## src/rtl/cook_timer.sv

```systemverilog
// rtl/cook_timer.sv - BCD MM:SS cook-time countdown driven by magnetron state
//
// Ports:
//   clk         system clock, all state on rising edge
//   resetn      asynchronous active-low reset
//   clearn      synchronous active-low clear of cook time and prescaler
//   digit_valid one-cycle keypad strobe
//   digit       keypad digit (BCD 0-9; larger values are ignored)
//   mag_on      magnetron state; time counts down while high
//   min_tens, min_ones, sec_tens, sec_ones  BCD display digits
//   timer_done  all four digits zero (combinational)
//   done_pulse  one-cycle pulse after a tick takes 00:01 to 00:00
//   running     mag_on with nonzero time (combinational)
module cook_timer #(
    parameter int TICK_DIV = 100,
    parameter int PRE_W    = 7
) (
    input  logic       clk,
    input  logic       resetn,
    input  logic       clearn,
    input  logic       digit_valid,
    input  logic [3:0] digit,
    input  logic       mag_on,
    output logic [3:0] min_tens,
    output logic [3:0] min_ones,
    output logic [3:0] sec_tens,
    output logic [3:0] sec_ones,
    output logic       timer_done,
    output logic       done_pulse,
    output logic       running
);

    localparam logic [PRE_W-1:0] PRE_LAST = PRE_W'(TICK_DIV - 1);

    logic [PRE_W-1:0] pre;
    logic             digit_accept;
    logic             tick;
    logic             last_second;
    logic [3:0]       so_dec;
    logic [3:0]       st_dec;
    logic [3:0]       mo_dec;
    logic [3:0]       mt_dec;
    logic             b_so;
    logic             b_st;
    logic             b_mo;

    assign timer_done   = (min_tens == 4'd0) && (min_ones == 4'd0) &&
                          (sec_tens == 4'd0) && (sec_ones == 4'd0);
    assign running      = mag_on & ~timer_done;
    assign digit_accept = digit_valid && (digit <= 4'd9) && !mag_on;
    // The prescaler only advances while running, so a stopped or empty
    // timer never generates a tick.
    assign tick         = running && (pre == PRE_LAST);
    assign last_second  = (min_tens == 4'd0) && (min_ones == 4'd0) &&
                          (sec_tens == 4'd0) && (sec_ones == 4'd1);

    // Digit-wise BCD decrement with borrow. Seconds above 59 are left as
    // entered; only a borrow into sec_tens wraps it to 5.
    always_comb begin
        b_so   = (sec_ones == 4'd0);
        so_dec = b_so ? 4'd9 : sec_ones - 4'd1;
        b_st   = b_so && (sec_tens == 4'd0);
        st_dec = sec_tens;
        if (b_so) begin
            st_dec = (sec_tens == 4'd0) ? 4'd5 : sec_tens - 4'd1;
        end
        b_mo   = b_st && (min_ones == 4'd0);
        mo_dec = min_ones;
        if (b_st) begin
            mo_dec = (min_ones == 4'd0) ? 4'd9 : min_ones - 4'd1;
        end
        mt_dec = b_mo ? min_tens - 4'd1 : min_tens;
    end

    always_ff @(posedge clk or negedge resetn) begin
        if (!resetn) begin
            min_tens   <= 4'd0;
            min_ones   <= 4'd0;
            sec_tens   <= 4'd0;
            sec_ones   <= 4'd0;
            pre        <= '0;
            done_pulse <= 1'b0;
        end else begin
            done_pulse <= 1'b0;
            if (!clearn) begin
                min_tens <= 4'd0;
                min_ones <= 4'd0;
                sec_tens <= 4'd0;
                sec_ones <= 4'd0;
                pre      <= '0;
            end else if (digit_accept) begin
                min_tens <= min_ones;
                min_ones <= sec_tens;
                sec_tens <= sec_ones;
                sec_ones <= digit;
                pre      <= '0;
            end else if (running) begin
                if (tick) begin
                    pre        <= '0;
                    min_tens   <= mt_dec;
                    min_ones   <= mo_dec;
                    sec_tens   <= st_dec;
                    sec_ones   <= so_dec;
                    done_pulse <= last_second;
                end else begin
                    pre <= pre + PRE_W'(1);
                end
            end
        end
    end

endmodule
```

## config.mk

```make
export PLATFORM = ihp-sg13g2
export DESIGN_NAME = cook_timer
export DESIGN_NICKNAME = d
export VERILOG_FILES = /design/src/rtl/cook_timer.sv
export SDC_FILE = /design/constraint.sdc
export NUM_CORES = 1
export LEC_CHECK = 0
export ABC_AREA = 1
export BUFFER_PORTS_ARGS = -buffer_cell sg13g2_buf_2
export CAP_MARGIN = 20
export CORE_UTILIZATION = 45
export CTS_BUF_LIST = sg13g2_buf_2 sg13g2_buf_4 sg13g2_buf_8
export CTS_CLUSTER_SIZE = 7
export DETAILED_ROUTE_END_ITERATION = 16
export GPL_ROUTABILITY_DRIVEN = 0
export PLACE_DENSITY = 0.67
export RECOVER_POWER = 50
export SETUP_SLACK_MARGIN = 0.05
export SLEW_MARGIN = 0
export SYNTH_ARGS = -nofsm -noshare
export SYNTH_HDL_FRONTEND = slang
export SYNTH_SLANG_ARGS = --single-unit
```

## constraint.sdc

```tcl
create_clock -name clk -period 1.4 [get_ports clk]
set_input_delay 0 -clock clk [delete_from_list [all_inputs] [get_ports clk]]
set_output_delay 0 -clock clk [all_outputs]
set_load 0.02 [all_outputs]
```

; Word-level counts from Yosys, hierarchy flattened
; Index checks and enable logic that the tools add are counted.
[word_totals]
regBits = 24
latchBits = 0
ramBits = 0
rom_bits = 0
input_bits = 9
word_cells = 69
mem_count = 0
[op_classes]
addsub = 5
multipliers = 0
div_mod_pow = 0
magnitude_cmp = 1
eq_ne = 7
shift = 0
n_mux = 30
bitwise = 2
n_reduce_logical = 18
[op_table]
columns = op, n
row1 = $mux W4, 22
row2 = $mux W7, 4
row3 = $logic_not A4 Y1, 4
row4 = $sub A4 B1 Y4 const B, 4
row5 = $ne A3 B1 Y1 const B, 5
row6 = $logic_and A1 B1 Y1, 9
row7 = $reduce_and A3 Y1, 3
row8 = $add A7 B1 Y7 const B, 1
row9 = $eq A7 B7 Y1 const B, 1
row10 = $eq A4 B1 Y1 const B, 1
row11 = $le A4 B4 Y1 const B, 1
row12 = $mux W1, 4
row13 = $reduce_and A2 Y1, 1
row14 = $and A1 B1 Y1, 1
row15 = $logic_not A1 Y1, 1
row16 = $not A1 Y1, 1

; Logic depth before layout (Yosys ltp)
; Gate-level depths: netlist of run 1.
[logic_depth]
ltp_word = 11
mapped_depth = 10
ltp_nobuf = 10

; Least setup slack after synthesis of run 1
; OpenSTA, ideal clock, no wires.
[synth_path]
kind = reg2reg
start = register sec_ones[0]
end = register sec_ones[0]
arrival_ns = 1.101
t_required_ns = 1.277
slack_ns = 0.176
path_stages_with_launch = 10
synth_period_minus_slack_ns = 1.224
path_cell_list = dfrbpq_1 -> nor2_2 -> nand2_1 -> nor2_1 -> nand3_1 -> nand3_1 -> nand2_2 -> buf_8 -> nor2_1 -> a21oi_1
[synth_via]
elab_chain_len = 7
[synth_lines]
columns = item, line
row1 = start: declaration, 27  ; output logic [3:0] sec_ones,
row2 = start signal: assignment, 95  ; sec_ones <= digit;
row3 = "parallel branches: the longest is 7 deep, another holds $sub A4 B1 Y4", -
; Several ways; the timed one is not identified. The select of a mux whose other input is x is not followed.
; A chain may end at the register's enable or synchronous reset.

; Worst setup path in the final report of run 1
[layout_path]
start = register min_ones[1]
end = register pre[6]
[layout_via]
elab_chain_len = 11
[layout_lines]
columns = item, line
row1 = start: declaration, 25  ; output logic [3:0] min_ones,
row2 = start signal: assignment, 93  ; min_ones <= sec_tens;
row3 = start signal: assignment, 101  ; min_ones <= mo_dec;
row4 = $logic_not A4 Y1 (*), 47  ; assign timer_done = (min_tens == 4'd0) && (min_ones == 4'd0) &&
row5 = $logic_and A1 B1 Y1 (*) (2 in a row), 47
row6 = $logic_and A1 B1 Y1 (*), 48  ; (sec_tens == 4'd0) && (sec_ones == 4'd0);
row7 = $not A1 Y1 (*), 49  ; assign running = mag_on & ~timer_done;
row8 = $and A1 B1 Y1 (*), 49
row9 = $logic_and A1 B1 Y1, 53  ; assign tick = running && (pre == PRE_LAST);
row10 = $mux W7, 98  ; if (tick) begin
row11 = $mux W7, 97  ; end else if (running) begin
row12 = $mux W7, 91  ; end else if (digit_accept) begin
row13 = $mux W7, 85  ; if (!clearn) begin
row14 = end signal: assignment, 106  ; pre <= pre + PRE_W'(1);
row15 = end: declaration, 35  ; logic [PRE_W-1:0] pre;
; Mark *: on every way between the ends. The rest lies on a longest branch, timed or not. The select of a mux whose other input is x is not followed.

==> results of run 1 <==
==> cell families after synthesis <==
| family | Yosys count | share of synthesized area [%] |
|---|---|---|
| AND/OR/NAND/NOR | 90 | 29.5 |
| AO/OA/AOI/OAI | 39 | 14.2 |
| buffers and inverters | 35 | 8.18 |
| flip-flops | 24 | 45.3 |
| XOR/XNOR | 5 | 2.80 |
==> worst register-to-register path, stage by stage, from the launching register on <==
cell	delay [ps]
dfrbpq_1	220
nor2_2	100
nand3_1	150
nor2_2	80
nand3_1	140
nand2_1	100
nand2_1	90
inv_1	80
nor2_1	70
nor2_1	80
nor3_2	40
==> worst paths after layout <==
| path | to | depth (start not counted) |
|---|---|---|
| setup / recovery | pre[6] | 10 |
| hold / removal | sec_ones[0] | 3 |
| setup reg to reg | pre[6] | 10 |
| hold reg to reg | pre[1] | 2 |
| max in group asynchronous | done_pulse | 3 |
| min in group asynchronous | sec_tens[0] | 1 |
==> through the flow <==
step           total power, uW  setup WS, ps  hold WS [ps]
6_report                  2060           135          27.1
5_1_grt                   2190          11.5          8.93
4_1_cts                   2040          82.8          19.2
3_5_place_dp              1760          95.7           226
3_3_place_gp              1750           180           220
2_1_floorplan             1550           176          97.0
==> cell type report <==
| type | count | area (um^2) | share of cell area, % |
|---|---|---|---|
| sequential | 24 | 1180 | 38.7 |
| inverter | 32 | 174 | 5.73 |
| clock buffer | 5 | 72.6 | 2.39 |
| timing repair buffer | 47 | 379 | 12.5 |
| multi-input combinational | 134 | 1240 | 40.8 |
==> synthesized netlist by cell type, types with 2 or more instances <==
| cell | count |
|---|---|
| nand2_1 | 38 |
| inv_1 | 32 |
| dfrbpq_1 | 24 |
| o21ai_1 | 19 |
| nor2_1 | 16 |
| a21oi_1 | 12 |
| a22oi_1 | 7 |
| nand3_1 | 7 |
| nor2_2 | 6 |
| nor3_1 | 6 |
| nand4_1 | 5 |
| nor2b_1 | 5 |
| xnor2_1 | 5 |
| nor3_2 | 3 |
| buf_1 | 2 |
| nand2_2 | 2 |
==> flip-flops by register name, indices dropped and copies added, names as in the netlist <==
| name | count |
|---|---|
| done_pulse | 1 |
| min_ones | 4 |
| min_tens | 4 |
| pre | 7 |
| sec_ones | 4 |
| sec_tens | 4 |
==> where the power goes <==
| part | total (uW) | switching [uW] | internal [uW] |
|---|---|---|---|
| clock | 273 | 141 | 132 |
| sequential | 1150 | 70.5 | 1080 |
| combinational | 631 | 396 | 235 |
==> routing by layer <==
metal | up-vias | part of all wire (%) | wire [um] | GRT usage, %
Metal1 | 745 | - | - | -
Metal2 | 647 | 52 | 2710 | 15.6
Metal3 | 37 | 44 | 2300 | 9.24
Metal4 | 0 | 3.2 | 163 | 0.196
Metal5 | - | 0 | 0 | 0
==> what timing repair did <==
action | 4_1_cts | 5_1_grt
setup buffers | 0 | 6
endpoints found under the setup margin | 0 | 20
gates resized for setup | 0 | 6
==> impl_summary.log, run 1 <==
INFO  metric run_status = complete, no violations
INFO  metric portbufs = 27
INFO  metric worstPathMaxFanout = 5
INFO  metric final-instance-count-excl-fill = ~240
INFO  metric max-slew-margin-rel = between 90% and 100%
INFO  metric well_tap_count = 0
INFO  metric rows = 19
INFO  metric clockBufferDepth = 2
INFO  metric timing.final.setup_violations = 0
INFO  metric cp_delay_by_family_top = simple AND/OR/NAND/NOR gates
INFO  metric dr.pass1.iters = 4
INFO  metric clk-insertion-delay-late = between 150 and 200 ps
INFO  metric ir_drop = ~6.0 mV
INFO  metric globalRouteTotalUtil = roughly 6%
INFO  metric design.final.nets = about 250
INFO  metric finish.instance_area = just over 3000 um^2
INFO  metric unrepaired_setup_endpoints_after_global_routing = false
INFO  metric setup-tns-final = 0 ps
INFO  metric synth_area = 2600 um^2
INFO  metric grt_pass1_vias = approximately 1.4k
INFO  metric kind_of_path_behind_the_tightest_hold_check = input pin to flop
INFO  metric timing.rr.start = min_ones[1]
INFO  metric synth_nets = 202
INFO  metric fp.dieArea = between 10000 and 15000 um^2
INFO  metric ant_nets = 0
INFO  metric synthesis.area_per_instance = around 13 um^2
INFO  metric cts.reportedPaths.clkPinSlew = 40 ps
INFO  metric finalClockSkew = 3.86 ps
INFO  metric crit_buf_inv = 1
INFO  metric cpPeakStageDelay = about 220 ps
INFO  metric report.final.hold_viol_count = 0
INFO  metric drive_above_1_share = between 15 and 20%
INFO  metric synthDistinctLibCells = 20
INFO  metric timing.critical_path.to_type = flop
INFO  metric die_width = about 110 um
INFO  metric htree_num_levels = 2
INFO  metric placedInstanceArea = a little under 3000 um^2
INFO  metric worst-slew-pin-transition = ~200 ps
INFO  metric post_cts_hold_buffer_count = 0
INFO  metric critical_path_class = flop to flop
INFO  metric worstPathCellList = nor2_2 > nand3_1 > nor2_2 > nand3_1 > nand2_1 > nand2_1 > inv_1 > nor2_1 > nor2_1 > nor3_2
INFO  metric area_growth_syn_to_layout = 17.1%
INFO  metric die_height = approximately 110 um
INFO  metric vias_per_cell = slightly below 6
INFO  metric mostFrequentLayoutCell = nand2_1
INFO  metric slew_viol_final = 0
INFO  metric cts_num_sinks = 24
INFO  metric timing.critical_path.required = 1470 ps
INFO  metric min-delay-start = digit[0]
INFO  metric synth_top_flop_cell = dfrbpq_1
INFO  metric antenna_found_initial = 0
INFO  metric fmaxAchievable = 0.791 GHz
INFO  metric dr_total_vias = 1429
INFO  metric power.leakage = 0.157 uW
INFO  metric grt_start_max_net_pins = 9
INFO  metric fillers = 331
INFO  metric route.final.wire_length = 5170 um
INFO  metric synth_top_area_share = 45.3%
INFO  metric post_synth_main_area_contributors = dfrbpq_1 (45%), nand2_1 (11%), inv_1 (6.7%)
INFO  metric synth.largest_area_cell = dfrbpq_1
INFO  metric worstPathArrival = around 1300 ps
INFO  metric timing.critical_path.slowest_stage_cell = dfrbpq_1
INFO  metric worst-r2r-setup-slack = between 100 and 150 ps
INFO  metric route.detailed.drc = 0
INFO  metric cts-buffers-inserted = 5
INFO  metric starting_density_of_the_core = a little under half
INFO  metric antenna_cells = 0
INFO  metric ys.warnings.count = 1
INFO  metric globalRoute.totalOverflow = 0
INFO  metric fin_crit_sh = between 90% and 100%
INFO  metric min_period = roughly 1300 ps
INFO  metric clock_tree_from_tritoncts = built
INFO  metric detailedPlacementHpwl = 4080 um
INFO  metric powerDensity = just under 700 nW/um^2
INFO  metric post_drt_wl_per_cell = 21.4 um
INFO  metric mostFrequentLayoutCells = nand2_1 (36), inv_1 (32), buf_1 (29), dfrbpq_1 (24), o21ai_1 (19)
INFO  metric clockRootBuffer = buf_4
INFO  metric placeableCoreArea = between 5000 and 6000 um^2
INFO  metric max_cap_violations = 0
INFO  metric synth_seq_area_share = 45.3%
INFO  metric number_of_register_bits_inferred_by_synthesis = 24
INFO  metric start_kind = flop
INFO  metric first_pass_grt_wire_length = roughly 8000 um
INFO  metric final_core_occ = 56.2%
INFO  metric post-place-cells = 231
INFO  metric pin_count = 28
INFO  metric startpoint = min_ones[1]
INFO  metric first_iter_violations = 98
INFO  metric drv_fanout = 0
INFO  metric post_synthesis_cells = 193
(Power assumes the default switching activity.)
==> inputs of run 2 (changes only) <==
Settings changed: PLACE_DENSITY 0.67 to 0.7, SKIP_CTS_REPAIR_TIMING set to 1.
Clock period 1.4 ns to 1.01 ns, I/O delays scaled along.
==> impl_summary.log, run 2 (same netlist as run 1, synthesis figures left out) <==
INFO  metric run_status = finished with violations
INFO  metric failed_checks = setup timing
INFO  metric drv_fanout = 0
INFO  metric kind_of_path_behind_the_tightest_hold_check = input pin to flop
INFO  metric fin_total_pwr = approximately 3100 uW
INFO  metric dr_total_vias = about 1.5k
INFO  metric worstPathArrival = about 1200 ps
INFO  metric worstPathMaxFanout = 4
INFO  metric clock_tree_from_tritoncts = built
INFO  metric route.final.wire_length = ~5600 um
INFO  metric clk-insertion-delay-late = ~200 ps
INFO  metric ant_nets = 0
INFO  metric clockRootBuffer = buf_4
INFO  metric powerDensity = 868 nW/um^2
INFO  metric starting_density_of_the_core = 48.0%
INFO  metric dr.pass1.iters = 4
INFO  metric critical_path_class = flop to output port
INFO  metric globalRouteTotalUtil = ~6.2%
INFO  metric timing.critical_path.to_type = output port
INFO  metric mostFrequentLayoutCell = buf_1
INFO  metric worst-slew-pin-transition = 221 ps
INFO  metric area_growth_syn_to_layout = 38.9%
INFO  metric drive_above_1_share = roughly 27%
INFO  metric globalRoute.totalOverflow = 0
INFO  metric well_tap_count = 0
INFO  metric fin_crit_sh = 118%
INFO  metric fp.dieArea = about 12000 um^2
INFO  metric mostFrequentLayoutCells = buf_1 (65), nand2_1 (32), buf_2 (32), inv_1 (27), o21ai_1 (19)
INFO  metric cts.reportedPaths.clkPinSlew = ~50 ps
INFO  metric max-slew-margin-rel = around 91%
INFO  metric timing.critical_path.required = slightly above 1000 ps
INFO  metric die_height = around 110 um
INFO  metric largest_register_ff_count = 7
INFO  metric antenna_cells = 0
INFO  metric pin_count = 28
INFO  metric placeableCoreArea = 5410 um^2
INFO  metric vias_per_cell = 5.18
INFO  metric post_drt_wl_per_cell = 18.9 um
INFO  metric grt_start_max_net_pins = 9
INFO  metric postLayoutSetupSlackWorst = -184 ps
INFO  metric grt_pass1_vias = between 1.5k and 2k
INFO  metric route.detailed.drc = 0
INFO  metric first_iter_violations = between 60 and 70
INFO  metric unrepaired_setup_endpoints_after_global_routing = true
INFO  metric rows = 19
INFO  metric report.final.hold_viol_count = 0
INFO  metric timing.hold.ws = around 28 ps
INFO  metric max_cap_violations = 0
INFO  metric start_kind = flop
INFO  metric power.leakage = 0.132 uW
INFO  metric first_pass_grt_wire_length = ~8600 um
INFO  metric antenna_found_initial = 0
INFO  metric register_containing_the_most_flip_flops_in_the_final_layout = pre
INFO  metric setup-tns-final = -3240 ps
INFO  metric die_width = around 110 um
INFO  metric htree_num_levels = 2
INFO  metric min_period = 1190 ps
INFO  metric design.final.nets = about 300
INFO  metric finalClockSkew = between 6 and 7 ps
INFO  metric placement.setup.worst_slack = -126 ps
INFO  metric detailedPlacementHpwl = approximately 4400 um
INFO  metric final_core_occ = between 60 and 70%
INFO  metric clockBufferDepth = 2
INFO  metric portbufs = 27
INFO  metric timing.final.setup_violations = 25
INFO  metric cts_num_sinks = 24
INFO  metric ir_drop = around 9.3 mV
INFO  metric slew_viol_final = 0
INFO  metric cts-buffers-inserted = 5
INFO  metric worst-r2r-setup-slack = -160 ps
INFO  metric fmaxAchievable = approximately 0.84 GHz
[run 2: layout make-up]
cell class,count,area [um^2]
Clock buffer,8,99.8
Inverter,32,194
Multi-Input combinational cell,134,1280
Timing Repair Buffer,99,844
Sequential cell,24,1190
Fill cell,298,1810
[run 2: power by group]
group          internal, uW  total [uW]  switching [uW]
logic                   465        1120             651
clock network           239         448             209
registers              1520        1570            51.1
[run 2: worst paths after layout]
| kind | from | end | cells after the start |
|---|---|---|---|
| hold reg to reg | min_tens[3] | min_tens[3] | 2 |
| setup / recovery | min_ones[0] | running | 10 |
| min in group asynchronous | resetn | pre[3] | 1 |
| max in group asynchronous | resetn | sec_tens[3] | 2 |
| hold / removal | digit[3] | sec_ones[3] | 3 |
| setup reg to reg | min_ones[0] | pre[3] | 10 |
[run 2: metal layers]
metal	vias up	track usage (%)	wire [um]
Metal2	665	16.6	3170
Metal5	-	0	0
Metal1	854	-	-
Metal3	20	9.27	2330
Metal4	0	0	118
[run 2: critical path: stages, from the launching register on]
cell	delay, ps
dfrbpq_2	190
nor2_2	60
nand3_1	120
nor2_2	100
nand3_1	110
buf_2	110
nand2_2	50
buf_8	80
inv_8	30
buf_8	70
buf_8	70
[run 2: per-stage QoR]
stage / instance area (um^2) / instances
global route: 3610 / 297
finish: 3610 / 297
floorplan: 2620 / 193
CTS: 3420 / 292
detailed placement: 3320 / 284
global placement: 3320 / 284
==> inputs of run 3 (changes only) <==
Clock period 1.01 ns to 1.05 ns, I/O delays scaled along.
==> impl_summary.log, run 3 (same netlist as run 1, synthesis figures left out) <==
INFO  metric run_status = finished with violations
INFO  metric failed_checks = setup timing
INFO  metric antenna_cells = 0
INFO  metric clk-insertion-delay-late = ~200 ps
INFO  metric grt_use_metal4 = 0%
INFO  metric htree_num_levels = 2
INFO  metric mostFrequentLayoutCell = buf_1
INFO  metric route.detailed.drc = 0
INFO  metric grt_pass1_vias = between 1k and 1.5k
INFO  metric globalRouteTotalUtil = around 6.0%
INFO  metric fp.dieArea = about 12000 um^2
INFO  metric cp_delay_by_family_top = simple AND/OR/NAND/NOR gates
INFO  metric detailroute.wirelength.metal4 = between 200 and 300 um
INFO  metric clockBufferDepth = 2
INFO  metric detailedPlacementHpwl = 4140 um
INFO  metric pin_count = 28
INFO  metric finish.instance_area = around 3600 um^2
INFO  metric globalRoute.totalOverflow = 0
INFO  metric power_report.internal_total = roughly 2100 uW
INFO  metric clock_power_share = 14.3%
INFO  metric report.final.hold_viol_count = 0
INFO  metric timing.final.setup_violations = 26
INFO  metric route.final.wire_length = approximately 5600 um
INFO  metric mostFrequentLayoutCells = buf_1 (58), nand2_1 (35), buf_2 (32), inv_1 (26), o21ai_1 (19)
INFO  metric wl_metal2 = 2970 um
INFO  metric die_height = 111 um
INFO  metric finalClockSkew = 7.51 ps
INFO  metric powerDensity = roughly 840 nW/um^2
INFO  metric power.share.switching = around 29%
INFO  metric post-place-cells = ~280
INFO  metric timing.critical_path.required = about 1100 ps
INFO  metric worstPathArrival = around 1300 ps
INFO  metric drive_above_1_share = between 20% and 30%
INFO  metric power.leakage = ~0.13 uW
INFO  metric slew_viol_final = 0
INFO  metric unrepaired_setup_endpoints_after_global_routing = true
INFO  metric die_width = around 110 um
INFO  metric well_tap_count = 0
INFO  metric vias_per_cell = 5.41
INFO  metric setup-tns-final = -2910 ps
INFO  metric portbufs = 27
INFO  metric first_iter_violations = 145
INFO  metric cp_common_cell = buf_1
INFO  metric dr_total_vias = about 1.6k
INFO  metric worst-slew-pin-transition = around 230 ps
INFO  metric ant_nets = 0
INFO  metric rows = 19
INFO  metric cts_num_sinks = 24
INFO  metric max_cap_violations = 0
INFO  metric cpPeakStageDelay = 190 ps
INFO  metric post_drt_wl_per_cell = roughly 19 um
INFO  metric placeableCoreArea = 5410 um^2
INFO  metric worstPathCellList = nor2_2 > nand2_1 > nor2_1 > nand3_1 > buf_2 > nand2_2 > buf_8 > inv_8 > buf_1 > buf_1 > a21oi_1
INFO  metric register_containing_the_most_flip_flops_in_the_final_layout = pre
INFO  metric timing.critical_path.slowest_stage_cell = dfrbpq_1
INFO  metric grtUsagemetal2 = between 15 and 20%
INFO  metric crit_buf_inv = 5
INFO  metric globalRoutemetal3Util = about 9.7%
INFO  metric postLayoutSetupSlackWorst = -171 ps
INFO  metric fin_crit_sh = 116%
INFO  metric starting_density_of_the_core = between 40% and 50%
INFO  metric largest_register_ff_count = 7
INFO  metric worstPathMaxFanout = 3
INFO  metric dr_wl_metal3 = 2340 um
INFO  metric grt_start_max_net_pins = 9
INFO  metric fmaxAchievable = just over 0.8 GHz
INFO  metric max-slew-margin-rel = between 90 and 100%
INFO  metric top_usage_layer_grt = Metal2
INFO  metric placedInstanceArea = about 3300 um^2
INFO  metric drv_fanout = 0
INFO  metric clock_tree_from_tritoncts = built
INFO  metric final-instance-count-excl-fill = slightly below 300
INFO  metric antenna_found_initial = 0
INFO  metric power.share.combinational = 35.7%
INFO  metric min_period = between 1000 and 1500 ps
INFO  metric fin_total_pwr = ~3000 uW
INFO  metric dr.pass1.iters = 4
INFO  metric cts-buffers-inserted = 5
INFO  metric timing.critical_path.to_type = flop
INFO  metric area_growth_syn_to_layout = 37.5%
INFO  metric clockRootBuffer = buf_4
INFO  metric critical_path_class = flop to flop
INFO  metric power.switching = slightly below 900 uW
INFO  metric first_pass_grt_wire_length = around 8300 um
INFO  metric placement.setup.worst_slack = -103 ps
INFO  metric cts.reportedPaths.clkPinSlew = roughly 50 ps
INFO  metric kind_of_path_behind_the_tightest_hold_check = input pin to flop
INFO  metric power_frac_seq = about half
INFO  metric ir_drop = 10.7 mV
INFO  metric design.final.nets = around 300
INFO  metric start_kind = flop
==> run 3: tightest hold or removal path: cells and delay by family <==
| kind | cells | cell delay [ps] |
|---|---|---|
| buffers and inverters | 1 | 60 |
| AOI/OAI and AO/OA | 2 | 120 |
==> run 3: path summary, 6_finish.rpt <==
| check | start | endpoint | slack, ps | cells after the start |
|---|---|---|---|---|
| max in group asynchronous | resetn | pre[0] | 640 | 2 |
| min in group asynchronous | resetn | pre[6] | 110 | 1 |
| worst min-delay path | digit[0] | sec_ones[0] | 10 | 3 |
| worst min register to register | min_tens[3] | min_tens[3] | 330 | 2 |
| worst max-delay path | min_tens[1] | pre[0] | -170 | 11 |
| worst max register to register | min_tens[1] | pre[0] | -170 | 11 |
==> run 3: cell type report <==
| class | instances | area (um^2) |
|---|---|---|
| Clock buffer | 8 | 99.8 |
| Inverter | 32 | 196 |
| Multi-Input combinational cell | 134 | 1260 |
| Timing Repair Buffer | 92 | 824 |
| Fill cell | 310 | 1840 |
| Sequential cell | 24 | 1190 |
==> run 3: metal layers <==
metal   share of wire (%)  vias to the layer above
Metal2                 53                      679
Metal5                  0                        -
Metal1                  -                      840
Metal3                 42                       49
Metal4                4.6                        0
==> run 3: stage by stage <==
stage / util, % / hold slack [ps]
after floorplan: - / 97.0
after global placement: 60.4 / 225
after detailed placement: 60.4 / 223
after CTS: 62.2 / 10.1
after global routing: 65.9 / 18.6
final: 65.9 / 14.1
==> run 3: power groups by stage <==
| stage | sequential (uW) | clock, uW | combinational (uW) |
|---|---|---|---|
| 4_1_cts | 1510 | 437 | 994 |
| 2_1_floorplan | 1660 | 0 | 434 |
| 3_5_place_dp | 1520 | 0 | 985 |
| 3_3_place_gp | 1520 | 0 | 970 |
| 6_report | 1510 | 430 | 1070 |
| 5_1_grt | 1520 | 486 | 1180 |
